**src/rtl/seq_det_prog_if.sv**
```systemverilog
// Serial bit stream, runtime pattern configuration and match/status outputs of seq_det_prog.
// master = stimulus/configuration side, slave = the detector.
interface seq_det_prog_if #(
   parameter int MAX_LEN = 8,
   parameter int CNT_W   = 8
);
   localparam int LEN_W = $clog2(MAX_LEN + 1);

   logic               in_valid;
   logic               in_bit;
   logic               pat_load;
   logic [MAX_LEN-1:0] pat_value;
   logic [LEN_W-1:0]   pat_len;
   logic               overlap_en;
   logic               cnt_clr;
   logic               match;
   logic [CNT_W-1:0]   match_cnt;
   logic               cfg_err;

   modport master (
      output in_valid, in_bit, pat_load, pat_value, pat_len, overlap_en, cnt_clr,
      input  match, match_cnt, cfg_err
   );

   modport slave (
      input  in_valid, in_bit, pat_load, pat_value, pat_len, overlap_en, cnt_clr,
      output match, match_cnt, cfg_err
   );
endinterface

```
**src/rtl/seq_det_prog.sv**
```systemverilog
// Programmable serial pattern detector; match is Mealy (same cycle as the final bit),
// counter/status are registered. No backpressure: every valid bit is consumed.
module seq_det_prog #(
   parameter int MAX_LEN = 8,
   parameter int CNT_W   = 8
) (
   input logic           clk,
   input logic           rst,
   seq_det_prog_if.slave bus
);
   localparam int                 LEN_W     = $clog2(MAX_LEN + 1);
   localparam logic [LEN_W-1:0]   MAX_LEN_L = LEN_W'(MAX_LEN);
   localparam logic [LEN_W-1:0]   DEF_LEN   = LEN_W'(6);
   localparam logic [MAX_LEN-1:0] DEF_PAT   = MAX_LEN'(6'b101010);
   localparam logic [CNT_W-1:0]   CNT_MAX   = '1;

   logic [MAX_LEN-1:0] pat_q, pat_d;
   logic [MAX_LEN-1:0] hist_q, hist_d;
   logic [LEN_W-1:0]   len_q, len_d;
   logic [LEN_W-1:0]   fill_q, fill_d;
   logic               ovl_q, ovl_d;
   logic               err_q, err_d;
   logic [CNT_W-1:0]   cnt_q, cnt_d;

   logic [MAX_LEN-1:0] len_mask;
   logic [MAX_LEN-1:0] load_mask;
   logic [MAX_LEN-1:0] cand;
   logic               len_legal;
   logic               take_bit;
   logic               match;

   // Masks select the low len bits; the stored pattern is kept pre-masked.
   always_comb begin
      len_mask  = '0;
      load_mask = '0;
      for (int i = 0; i < MAX_LEN; i++) begin
         len_mask[i]  = (LEN_W'(i) < len_q);
         load_mask[i] = (LEN_W'(i) < bus.pat_len);
      end
   end

   assign len_legal = (bus.pat_len != '0) && (bus.pat_len <= MAX_LEN_L);
   assign take_bit  = bus.in_valid && !bus.pat_load && !rst;
   assign cand      = {hist_q[MAX_LEN-2:0], bus.in_bit};
   assign match     = take_bit
                      && (fill_q >= (len_q - LEN_W'(1)))
                      && ((cand & len_mask) == pat_q);

   always_comb begin
      pat_d  = pat_q;
      len_d  = len_q;
      ovl_d  = ovl_q;
      err_d  = err_q;
      hist_d = hist_q;
      fill_d = fill_q;
      cnt_d  = cnt_q;

      if (bus.pat_load) begin
         hist_d = '0;
         fill_d = '0;
         if (len_legal) begin
            pat_d = bus.pat_value & load_mask;
            len_d = bus.pat_len;
            ovl_d = bus.overlap_en;
            err_d = 1'b0;
         end else begin
            err_d = 1'b1;
         end
      end else if (bus.in_valid) begin
         hist_d = cand;
         // Non-overlapping mode restarts the fill so no matched bit is reused.
         if (match && !ovl_q) begin
            fill_d = '0;
         end else if (fill_q != MAX_LEN_L) begin
            fill_d = fill_q + LEN_W'(1);
         end
      end

      if (bus.cnt_clr) begin
         cnt_d = match ? CNT_W'(1) : '0;
      end else if (match && (cnt_q != CNT_MAX)) begin
         cnt_d = cnt_q + CNT_W'(1);
      end
   end

   always_ff @(posedge clk) begin
      if (rst) begin
         pat_q  <= DEF_PAT;
         len_q  <= DEF_LEN;
         ovl_q  <= 1'b1;
         err_q  <= 1'b0;
         hist_q <= '0;
         fill_q <= '0;
         cnt_q  <= '0;
      end else begin
         pat_q  <= pat_d;
         len_q  <= len_d;
         ovl_q  <= ovl_d;
         err_q  <= err_d;
         hist_q <= hist_d;
         fill_q <= fill_d;
         cnt_q  <= cnt_d;
      end
   end

   assign bus.match     = match;
   assign bus.match_cnt = cnt_q;
   assign bus.cfg_err   = err_q;
endmodule

```
**src/flat_wrapper.sv**
```systemverilog
// flat-port wrapper written by rule: the top's interface ports become plain ports
module seq_det_prog_flat 
#(
   parameter int MAX_LEN = 8,
   parameter int CNT_W   = 8
)
  (clk, rst, bus_in_valid, bus_in_bit, bus_pat_load, bus_pat_value, bus_pat_len, bus_overlap_en, bus_cnt_clr, bus_match, bus_match_cnt, bus_cfg_err);
  seq_det_prog_if #(.MAX_LEN(MAX_LEN), .CNT_W(CNT_W)) bus_i ();
  input logic clk;
  input logic rst;
  input wire logic [$bits(bus_i.in_valid)-1:0] bus_in_valid;
  input wire logic [$bits(bus_i.in_bit)-1:0] bus_in_bit;
  input wire logic [$bits(bus_i.pat_load)-1:0] bus_pat_load;
  input wire logic [$bits(bus_i.pat_value)-1:0] bus_pat_value;
  input wire logic [$bits(bus_i.pat_len)-1:0] bus_pat_len;
  input wire logic [$bits(bus_i.overlap_en)-1:0] bus_overlap_en;
  input wire logic [$bits(bus_i.cnt_clr)-1:0] bus_cnt_clr;
  output wire logic [$bits(bus_i.match)-1:0] bus_match;
  output wire logic [$bits(bus_i.match_cnt)-1:0] bus_match_cnt;
  output wire logic [$bits(bus_i.cfg_err)-1:0] bus_cfg_err;
  assign bus_i.in_valid = bus_in_valid;
  assign bus_i.in_bit = bus_in_bit;
  assign bus_i.pat_load = bus_pat_load;
  assign bus_i.pat_value = bus_pat_value;
  assign bus_i.pat_len = bus_pat_len;
  assign bus_i.overlap_en = bus_overlap_en;
  assign bus_i.cnt_clr = bus_cnt_clr;
  assign bus_match = bus_i.match;
  assign bus_match_cnt = bus_i.match_cnt;
  assign bus_cfg_err = bus_i.cfg_err;
  seq_det_prog #(.MAX_LEN(MAX_LEN), .CNT_W(CNT_W)) u_core (.clk(clk), .rst(rst), .bus(bus_i));
endmodule
```
**config.mk**
```make
export PLATFORM = ihp-sg13g2
export DESIGN_NAME = seq_det_prog_flat
export DESIGN_NICKNAME = d
export VERILOG_FILES = /design/src/rtl/seq_det_prog_if.sv /design/src/rtl/seq_det_prog.sv /design/src/flat_wrapper.sv
export SDC_FILE = /design/constraint.sdc
export NUM_CORES = 1
export LEC_CHECK = 0
export BUFFER_PORTS_ARGS = -buffer_cell sg13g2_buf_2
export CORE_MARGIN = 24
export CORE_UTILIZATION = 53
export DETAILED_ROUTE_END_ITERATION = 6
export GPL_TIMING_DRIVEN = 0
export PLACE_DENSITY = 0.78
export SKIP_CTS_REPAIR_TIMING = 1
export SLEW_MARGIN = 20
export SYNTH_ARGS = -nofsm -noshare
export SYNTH_HDL_FRONTEND = slang
export SYNTH_SLANG_ARGS = --single-unit
```
**constraint.sdc**
```tcl
create_clock -name clk -period 1.3 [get_ports clk]
set_clock_uncertainty 0.15 [all_clocks]
set_input_delay 0.13 -clock clk [delete_from_list [all_inputs] [get_ports clk]]
set_output_delay 0.13 -clock clk [all_outputs]
set_load 0.005 [all_outputs]
```
* Word-level counts from Yosys, hierarchy flattened
Cells that the tools add are included.
W data, S select, Z words.
** Storage, ports and cells
- Register bits after elaboration :: 33
- Latch bits :: 0
- RAM bits :: 0
- Bits in read-only memories :: 0
- Bits of input ports :: 19
- Output and inout port bits :: 10
- Word-level logic and storage cells :: 55
- Memories kept :: 0
** Cells by class
- $add $sub $neg :: 3
- Multipliers :: 0
- Divide/modulo/power cells :: 0
- $lt $le $gt $ge :: 18
- Equal/unequal tests :: 3
- Shift-type cells :: 0
- Muxes and demuxes :: 6
- Bitwise gates (word level) :: 2
- Reductions and logical operators :: 16
** Operators by type and width (number)
- $lt A3 B4 Y1 const A :: 8
- $and A8 B8 Y8 :: 2
- $lt A1 B4 Y1 const A :: 4
- $lt A2 B4 Y1 const A :: 4
- $mux W8 :: 2
- $add A8 B1 Y8 const B :: 1
- $eq A8 B8 Y1 :: 1
- $mux W4 :: 2
- $ne A8 B8 Y1 const B :: 1
- $logic_and A1 B1 Y1 :: 7
- $add A4 B1 Y4 const B :: 1
- $ge A4 B4 Y1 :: 1
- $le A4 B4 Y1 const B :: 1
- $ne A4 B4 Y1 const B :: 1
- $reduce_and A2 Y1 :: 2
- $reduce_bool A2 Y1 :: 2
- $reduce_bool A4 Y1 :: 1
- $sub A4 B1 Y4 const B :: 1
- $logic_not A1 Y1 :: 3
- $mux W1 :: 2
- $reduce_or A2 Y1 :: 1

* Logic depth before layout (Yosys ltp)
Gate-level depths: netlist of run 1.
- Depth in word-level cells :: 8
- Depth in mapped cells :: 8
- Mapped depth without buffers :: 6

* Worst setup path before layout of run 1
OpenSTA, ideal clock, no wires.
- Path type :: flip-flop to flip-flop
- From :: reg u_core.len_q[0]
- To :: reg u_core.cnt_q[1] (netlist: u_core.bus.match_cnt[1])
- Setup time :: 118 ps
- Data arrival time :: 1154 ps
- Data required time :: 1032 ps
- Slack :: -122 ps
- Stages on the path, launching flop included :: 8
- Path buffers :: 1
- Clock period less this slack :: 1422 ps
- Path through :: dfrbpq_1 or2_1 o21ai_1 xor2_1 and4_2 buf_8 nand4_1 mux2_1
** Between the ends
- Longest elaborated chain between the ends :: 6
- Elaborated cells on any way between the ends :: 16
- Classes of those cells :: 1 x add/sub; 9 x order compare; 1 x eq/ne; 1 x bitwise; 4 x reduce/logical
** Ends and longest elaborated chain
- start, declared :: RTL line seq_det_prog.sv:19 : logic [LEN_W-1:0] len_q, len_d;
- start signal, assigned :: RTL line seq_det_prog.sv:97 : len_q <= len_d;
- $sub A4 B1 Y4 (tied with other cells) :: RTL line seq_det_prog.sv:46 : && (fill_q >= (len_q - LEN_W'(1)))
- $ge A4 B4 Y1 / $and A8 B8 Y8 (equally long branches) :: RTL line seq_det_prog.sv:46, seq_det_prog.sv:47
- $logic_and A1 B1 Y1 / $eq A8 B8 Y1 (equally long branches) :: RTL line seq_det_prog.sv:46, seq_det_prog.sv:47
- $logic_and A1 B1 Y1 (*) :: RTL line seq_det_prog.sv:47 : && ((cand & len_mask) == pat_q);
- $logic_and A1 B1 Y1 (*) :: RTL line seq_det_prog.sv:81 : end else if (match && (cnt_q != CNT_MAX)) begin
- $reduce_bool A2 Y1 (no line) (*)
- end signal, assigned :: RTL line seq_det_prog.sv:102 : cnt_q <= cnt_d;
- end, declared :: RTL line seq_det_prog.sv:23 : logic [CNT_W-1:0] cnt_q, cnt_d;
Every way passes the cells marked *; elsewhere a longest branch is shown, timed or not.
A chain may end at the register's enable or synchronous reset.

* Worst setup path in the final report of run 1
- From :: reg u_core.len_q[2]
- To :: out bus_match
** Between the ends
- Longest elaborated chain between the ends :: 4
- Elaborated cells on any way between the ends :: 14
- Classes of those cells :: 1 x add/sub; 9 x order compare; 1 x eq/ne; 1 x bitwise; 2 x reduce/logical
** Ends and longest elaborated chain
- $sub A4 B1 Y4 (tied with other cells) :: RTL line seq_det_prog.sv:46
- $ge A4 B4 Y1 / $and A8 B8 Y8 (equally long branches) :: RTL line seq_det_prog.sv:46, seq_det_prog.sv:47
- $logic_and A1 B1 Y1 / $eq A8 B8 Y1 (equally long branches) :: RTL line seq_det_prog.sv:46, seq_det_prog.sv:47
- $logic_and A1 B1 Y1 (*) :: RTL line seq_det_prog.sv:47
- end, declared :: RTL line flat_wrapper.sv:18 : output wire logic [$bits(bus_i.match)-1:0] bus_match;
Marked as above.

==> results of run 1 <==
==> cells by family after synthesis <==
group                  Yosys count
buffers and inverters           30
multiplexers                     6
other                            1
AND/OR/NAND/NOR                125
XOR/XNOR                         7
flip-flops                      33
AO/OA/AOI/OAI                   73
==> worst min-delay path by stage <==
stage | from | slack (ns) | end | cells past startpoint
after floorplan | bus_in_bit | 0.09 | u_core.hist_q[0]$_SDFFE_PP0P_ | 2
after global placement | u_core.bus.match_cnt[7]$_SDFFE_PP0P_ | 0.15 | u_core.bus.match_cnt[7]$_SDFFE_PP0P_ | 2
after detailed placement | u_core.pat_q[5]$_SDFFE_PP1P_ | 0.16 | u_core.pat_q[5]$_SDFFE_PP1P_ | 1
after CTS | bus_overlap_en | -0.05 | u_core.ovl_q$_SDFFE_PP1P_ | 3
after global routing | bus_pat_value[5] | 0.004 | u_core.pat_q[5]$_SDFFE_PP1P_ | 4
final | bus_pat_value[5] | 0.02 | u_core.pat_q[5]$_SDFFE_PP1P_ | 4
==> registers in the layout (all words and copies together) (netlist names) <==
name,cells
u_core.bus.cfg_err,1
u_core.bus.match_cnt,8
u_core.fill_q,4
u_core.hist_q,7
u_core.len_q,4
u_core.ovl_q,1
u_core.pat_q,8
==> critical path: cells and delay by family (launching register included) <==
| kind | cells | cell delay, ns |
|---|---|---|
| compound gates | 3 | 0.37 |
| buf+inv | 6 | 0.52 |
| flops | 1 | 0.22 |
| simple gates | 2 | 0.26 |
==> per-stage QoR <==
step | setup WS (ns) | power, mW
after floorplan | -0.0914 | 1.55
after global placement | -0.223 | 1.60
after detailed placement | -0.624 | 1.62
after CTS | -0.817 | 2.15
after global routing | -0.707 | 2.29
final | -0.564 | 2.19
==> metal layers <==
layer   GRT usage (%)  vias up  part of all wire, %
Metal5              0        -                    0
Metal4              0        0                  8.4
Metal3           9.01      115                   41
Metal2           17.6     1073                   51
Metal1              -     1200                    -
==> synthesized netlist by cell type, drive strengths merged (9+ instances only) <==
library cell	n
a21oi	21
o21ai	31
nor2	10
and2	17
inv	14
nor3	17
nand3	9
nor2b	10
nand2	29
dfrbpq	33
buf	16
a22oi	14
==> layout make-up <==
type,count,area [µm²]
Fill cell,333,2000
Tie cell,33,240
Clock inverter,7,38.1
Timing Repair Buffer,65,715
Sequential cell,33,1620
Multi-Input combinational cell,211,2160
Clock buffer,9,131
Buffer,16,196
Inverter,14,81.6
==> where the power goes <==
| group | switching [mW] | internal (mW) |
|---|---|---|
| clock network | 0.266 | 0.270 |
| registers | 0.0184 | 1.39 |
| logic | 0.131 | 0.115 |
| total | 0.415 | 1.77 |
==> results.cfg, run 1 <==
[detailed_routing]
firstDrtPassIters = 5
routed_wl_um = 8670
num_vias = 2388
route.detailed.drc = 0
metal2Wirelength_um = 4430
ant_nets = 0
wl_metal4_um = 728
wl_per_cell_um = 22.3
avgViaCountPerCell = 6.15
drt_iter0_drc = 167
dr_wl_metal3_um = 3510

[clock_network]
clk_pin_slew_ns = 0.04
htree_levels = 3
cts_max_path_buffers = 2
cts_tree = done
cts-root-buf = buf_4
clkLatencyLatePin_ns = 0.23
cts_buffers = 9
cts_sinks = 33

[setup_path]
setup.worst_path.start_class = register
cpMostUsedCell = buf_8
r2r_slack_ns = -0.46
crit_end = bus_match
slowest_delay_ns = 0.22
slowest_stage = dfrbpq_2
critical_path_class = reg2out
timing.rr.end = u_core.bus.match_cnt[3]$_SDFFE_PP0P_
path_cells = buf_8 -> buf_16 -> nor2b_2 -> a21o_1 -> a221oi_1 -> o21ai_1 -> buf_4 -> buf_8 -> inv_4 -> nor4_2 -> buf_2
cp.required_ns = 1.02
critPathMaxFanout = 7
endpoint_kind = primary output
arrival_ns = 1.58
crit_start = u_core.len_q[2]$_SDFFE_PP1P_
r2r_start = u_core.len_q[2]$_SDFFE_PP1P_
r2r_cells = 11

[final_layout]
layout_commonest_cell = buf_1
syn_to_final_growth_pct = 30.5
stdcell_count = 388
diodes = 0
final_cell_mix = buf_1 (37), tiehi (33), o21ai_1 (31), dfrbpq_1 (30), nand2_1 (29)
finish.utilization_pct = 72.1
final_layout_size_suffix_gt1_share_pct = 17.3
final_cell_area_um2 = 5180
nets = 402

[placement]
place_congestion = 0.498
hpwl_um = 6360
placedCellCount = 349
port_buffers = 27
post_dp_cell_area_um2 = 4570

[sta]
fin_ws_ns = -0.564
drv_slew = 0
drv_fanout = 0
setup_tns_ns = -5.37
min_period_ns = 1.86
rsz0062_at_grt = yes
finalSetupViolCount = 13
period_share_pct = 143
slew_headroom_pct = 88.7
hold_viol_final = 0
max_slew.worst_pin.slew_ns = 0.283
fmax_ghz = 0.537
holdWs_ns = 0.0186

[floorplan]
well_tap_count = 0
core_um2 = 7190
top_level_ports = 29
dieArea_um2 = 18100
start_util_pct = 55.3
fp-row-count = 22
die_y_um = 135
die_w_um = 135

[hold_path]
min_path_type = in2reg

[yosys]
syn_area_um2 = 3970
avgSynthCellArea_um2 = 14.4
synth_comb_area_leader = simple AND/OR/NAND/NOR gates
synth_area_leaders = dfrbpq_1 (41%), o21ai_1 (7.1%), nand2_1 (5.3%)
yosys.area.top_type = dfrbpq_1
ys_ff_latch = 33
ys_seq_area_share_pct = 40.7
synth_cell_types = 28
synth_flop_cell = dfrbpq_1
yosys.area_share.simple_pct = 28.9
ys.warnings.count = 1
synth_top_area_share_pct = 40.7
synthCells = 275
synth-xor-area-share_pct = 2.56
synth_mux_area_share_pct = 2.74
synth-compound-area-share_pct = 18.0

[grt]
track_usage_pct = 6.41
antenna_found_initial = 0
grt_pass1_wl_um = 12900
overflow = 0
grt_pass1_vias = 2075
grt_max_degree = 9

[pwr]
vdd_drop_max_mv = 7.17
leakagePower_nw = 159
pwr_density_cell_nw_per_um2 = 422

[job]
cap_violations = 0

[outcome]
failed_checks = setup timing
outcome = finished with violations
Note: power is estimated with default switching activity, not from simulation.
==> run 2, diff against run 1 <==
Settings changed: CORE_ASPECT_RATIO from default to 1.2.
==> results.cfg, run 2 (synthesis results as in run 1) <==
[hold_path]
min_path_type = in2reg
holdPathEnd = u_core.pat_q[1]$_SDFFE_PP1P_
hold_depth = 5
worstHoldStart = bus_pat_value[1]

[setup_path]
slowest_stage = dfrbpq_2
timing.rr.end = u_core.bus.match_cnt[3]$_SDFFE_PP0P_
cpMostUsedCell = buf_8
crit_start = u_core.len_q[2]$_SDFFE_PP1P_
critical_path_class = reg2out
r2r_slack_ns = -0.45
setup.worst_path.start_class = register
r2r_cells = 10
slowest_delay_ns = 0.20
path_cells = buf_8 -> buf_16 -> nor2b_2 -> a21o_1 -> a221oi_1 -> o21ai_1 -> buf_4 -> buf_8 -> inv_4 -> nor4_2 -> buf_2
r2r_start = u_core.len_q[3]$_SDFFE_PP0P_
endpoint_kind = primary output
cp.required_ns = 1.02
arrival_ns = 1.52
critPathMaxFanout = 8

[final_layout]
final_cell_mix = tiehi (33), o21ai_1 (31), buf_1 (30), dfrbpq_1 (30), nand2_1 (29)
multi_input_area_um2 = 2150
syn_to_final_growth_pct = 27.3
final_cell_area_um2 = 5050
stdcell_count = 380
nets = 394
regArea_um2 = 1620
layout_commonest_cell = tiehi
n_fill_cell = 376
final_layout_size_suffix_gt1_share_pct = 17.4
diodes = 0

[placement]
post-place-ws_ns = -0.592
port_buffers = 27
hpwl_um = 6350
place_congestion = 0.490
post_dp_cell_area_um2 = 4570
placedCellCount = 349

[pwr]
pwr_density_cell_nw_per_um2 = 429
vdd_drop_max_mv = 4.03
power_mw = 2.17
leakagePower_nw = 153

[detailed_routing]
dr_wl_metal3_um = 3280
routed_wl_um = 8360
wl_per_cell_um = 22.0
avgViaCountPerCell = 5.96
firstDrtPassIters = 4
drt_iter0_drc = 179
ant_nets = 0
wl_metal4_um = 551
metal2Wirelength_um = 4530
num_vias = 2265
route.detailed.drc = 0

[floorplan]
top_level_ports = 29
core_um2 = 7140
start_util_pct = 55.6
die_w_um = 127
well_tap_count = 0
fp-row-count = 24
die_y_um = 143
dieArea_um2 = 18100

[sta]
drv_fanout = 0
rsz0062_at_grt = yes
finalSetupViolCount = 13
max_slew.worst_pin.slew_ns = 0.288
hold_viol_final = 0
fin_ws_ns = -0.504
period_share_pct = 139
min_period_ns = 1.80
slew_headroom_pct = 88.5
drv_slew = 0
fmax_ghz = 0.554

[clock_network]
htree_levels = 3
clkLatencyLatePin_ns = 0.22
cts_buffers = 9
cts-root-buf = buf_4
cts_sinks = 33
cts_max_path_buffers = 2
clk_pin_slew_ns = 0.04
cts_tree = done

[grt]
grt_max_degree = 9
grt_pass1_vias = 2120
overflow = 0
grt_pass1_wl_um = 13100
track_usage_pct = 6.46
antenna_found_initial = 0

[outcome]
outcome = finished with violations
failed_checks = setup timing

[job]
cap_violations = 0
[run 2: layout make-up]
| type | instances | share of cell area (%) |
|---|---|---|
| Buffer | 16 | 3.88 |
| Clock inverter | 7 | 0.754 |
| Inverter | 14 | 1.62 |
| Tie cell | 33 | 4.74 |
| Multi-Input combinational cell | 211 | 42.6 |
| Clock buffer | 9 | 2.59 |
| Timing Repair Buffer | 57 | 11.7 |
| Sequential cell | 33 | 32.1 |
[run 2: report_power, final]
part	total (mW)	internal [mW]	switching, mW
combinational	0.234	0.108	0.126
sequential	1.41	1.39	0.0179
clock	0.527	0.269	0.257
[run 2: worst max path at each step]
| stage | cells after the start | slack, ns | endpoint |
|---|---|---|---|
| 2_1_floorplan | 8 | -0.09 | u_core.bus.match_cnt[3]$_SDFFE_PP0P_ |
| 3_3_place_gp | 8 | -0.21 | u_core.bus.match_cnt[1]$_SDFFE_PP0P_ |
| 3_5_place_dp | 10 | -0.59 | u_core.bus.match_cnt[1]$_SDFFE_PP0P_ |
| 4_1_cts | 11 | -0.83 | bus_match |
| 5_1_grt | 9 | -0.63 | bus_match |
| 6_report | 11 | -0.50 | bus_match |
[run 2: critical path, delay by kind of cell, from the launching register on]
family                 cells  cell delay [ns]
flip-flops                 1             0.20
buffers and inverters      6             0.51
AO/OA/AOI/OAI              3             0.37
AND/OR/NAND/NOR            2             0.23
[run 2: metal layers]
metal / share of wire, % / global-route usage (%) / up-vias
Metal1: - / - / 1173
Metal2: 54 / 17.6 / 1001
Metal3: 39 / 9.11 / 91
Metal4: 6.6 / 0.236 / 0
Metal5: 0 / 0 / -
[run 2: per-stage QoR]
step | utilization, % | setup TNS (ns) | hold slack, ns
3_3_place_gp | 62.5 | -2.13 | 0.153
4_1_cts | 66.4 | -6.71 | -0.0631
2_1_floorplan | - | -0.451 | 0.0899
3_5_place_dp | 64.0 | -6.71 | 0.161
6_report | 70.8 | -5.01 | 0.00582
5_1_grt | 70.8 | -6.08 | 0.0164
==> run 3, diff against run 2 <==
Settings changed: CELL_PAD_IN_SITES_DETAIL_PLACEMENT from default to 0, CELL_PAD_IN_SITES_GLOBAL_PLACEMENT from default to 1, CORE_UTILIZATION 53 to 41, PLACE_DENSITY 0.78 to default, PLACE_DENSITY_LB_ADDON from default to 0.1.
==> results.cfg, run 3 (synthesis results as in run 1) <==
[outcome]
outcome = finished with violations
failed_checks = setup timing

[sta]
slew_headroom_pct = 88.5
min_period_ns = 1.74
rsz0062_at_grt = yes
finalSetupViolCount = 13
holdWs_ns = 0.00871
fin_ws_ns = -0.437
drv_fanout = 0
fmax_ghz = 0.576
period_share_pct = 134
drv_slew = 0
max_slew.worst_pin.slew_ns = 0.289
hold_viol_final = 0

[grt]
track_usage_pct = 5.53
grt_pass1_vias = 2138
grt_max_degree = 9
antenna_found_initial = 0
overflow = 0
grt_pass1_wl_um = 13200

[detailed_routing]
ant_nets = 0
drt_iter0_drc = 149
route.detailed.drc = 0
wl_per_cell_um = 21.7
routed_wl_um = 8430
firstDrtPassIters = 4
avgViaCountPerCell = 5.72
num_vias = 2219

[final_layout]
nets = 402
syn_to_final_growth_pct = 30.7
layout_commonest_cell = tiehi
multi_input_area_um2 = 2120
regArea_um2 = 1620
n_fill_cell = 521
diodes = 0
final_cell_mix = tiehi (33), buf_1 (32), o21ai_1 (31)
final_layout_size_suffix_gt1_share_pct = 17.3

[clock_network]
clk_pin_slew_ns = 0.04
cts-root-buf = buf_4
cts_max_path_buffers = 2
cts_sinks = 33
cts_buffers = 9
clkLatencyLatePin_ns = 0.23
htree_levels = 3
cts_tree = done

[placement]
port_buffers = 27
place_congestion = 0.502
post-place-ws_ns = -0.593
hpwl_um = 6290

[setup_path]
critical_path_class = reg2out
critPathMaxFanout = 3
arrival_ns = 1.46
cp.required_ns = 1.02
setup.worst_path.start_class = register
endpoint_kind = primary output

[pwr]
p_int_mw = 1.77
vdd_drop_max_mv = 5.76
pwr-share-comb_pct = 11.1
p_clk_share_pct = 24.5
p_switching_mw = 0.407
sequentialPowerShare_pct = 64.5
leakagePower_nw = 276
sw_frac_of_total_pct = 18.7
pwr_density_cell_nw_per_um2 = 420

[floorplan]
die_w_um = 138
dieArea_um2 = 21500
well_tap_count = 0
top_level_ports = 29
start_util_pct = 43.3
core_um2 = 9160
die_y_um = 156
fp-row-count = 27

[job]
cap_violations = 0

[hold_path]
min_path_type = in2reg
## run 3: path summary, 6_finish.rpt
| kind | from | depth (start not counted) | end | slack [ns] |
|---|---|---|---|---|
| max | u_core.len_q[2]$_SDFFE_PP1P_ | 10 | bus_match | -0.44 |
| min | bus_in_valid | 3 | u_core.fill_q[1]$_SDFFE_PP0P_ | 0.009 |
| max reg2reg | u_core.len_q[2]$_SDFFE_PP1P_ | 11 | u_core.bus.match_cnt[3]$_SDFFE_PP0P_ | -0.41 |
| min reg2reg | u_core.hist_q[6]$_SDFFE_PP0P_ | 2 | u_core.hist_q[6]$_SDFFE_PP0P_ | 0.17 |
## run 3: worst max-delay path, stage by stage (launching register included)
cell and delay, ns:
dfrbpq_2 0.20, buf_1 0.09, mux2_1 0.14, a21o_1 0.08, a221oi_1 0.07, o21ai_1 0.16
buf_4 0.14, buf_8 0.07, inv_4 0.02, nor4_2 0.13, buf_2 0.12
## run 3: cell type report
class | count | share of cell area [%]
buffer | 16 | 3.78
clock buffer | 9 | 2.52
timing repair buffer | 65 | 14.6
clock inverter | 7 | 0.734
sequential | 33 | 31.3
multi-input combinational | 211 | 40.9
inverter | 14 | 1.57
tie | 33 | 4.62
## run 3: metrics by stage
stage | setup TNS (ns) | util, % | cell area, µm² | cells | power (mW)
3_5_place_dp | -6.41 | 49.9 | 4570 | 349 | 1.62
2_1_floorplan | -0.451 | - | 4220 | 307 | 1.55
4_1_cts | -6.60 | 51.8 | 4740 | 365 | 2.16
6_report | -4.42 | 56.6 | 5190 | 388 | 2.18
3_3_place_gp | -2.63 | 48.7 | 4470 | 334 | 1.61
5_1_grt | -5.32 | 56.6 | 5190 | 388 | 2.28
## run 3: routing by layer
layer	GRT usage, %	vias to the layer above	wire, µm	part of all wire (%)
Metal5	0	-	0	0
Metal2	14.9	962	4540	54
Metal4	0	0	407	4.8
Metal3	8.11	65	3480	41
Metal1	-	1192	-	-
## run 3: power by group through the flow
stage / clock (mW) / combinational [mW] / sequential, mW
floorplan: 0 / 0.132 / 1.41
global placement: 0 / 0.187 / 1.42
detailed placement: 0 / 0.197 / 1.42
CTS: 0.559 / 0.198 / 1.41
global route: 0.602 / 0.268 / 1.41
finish: 0.534 / 0.241 / 1.41
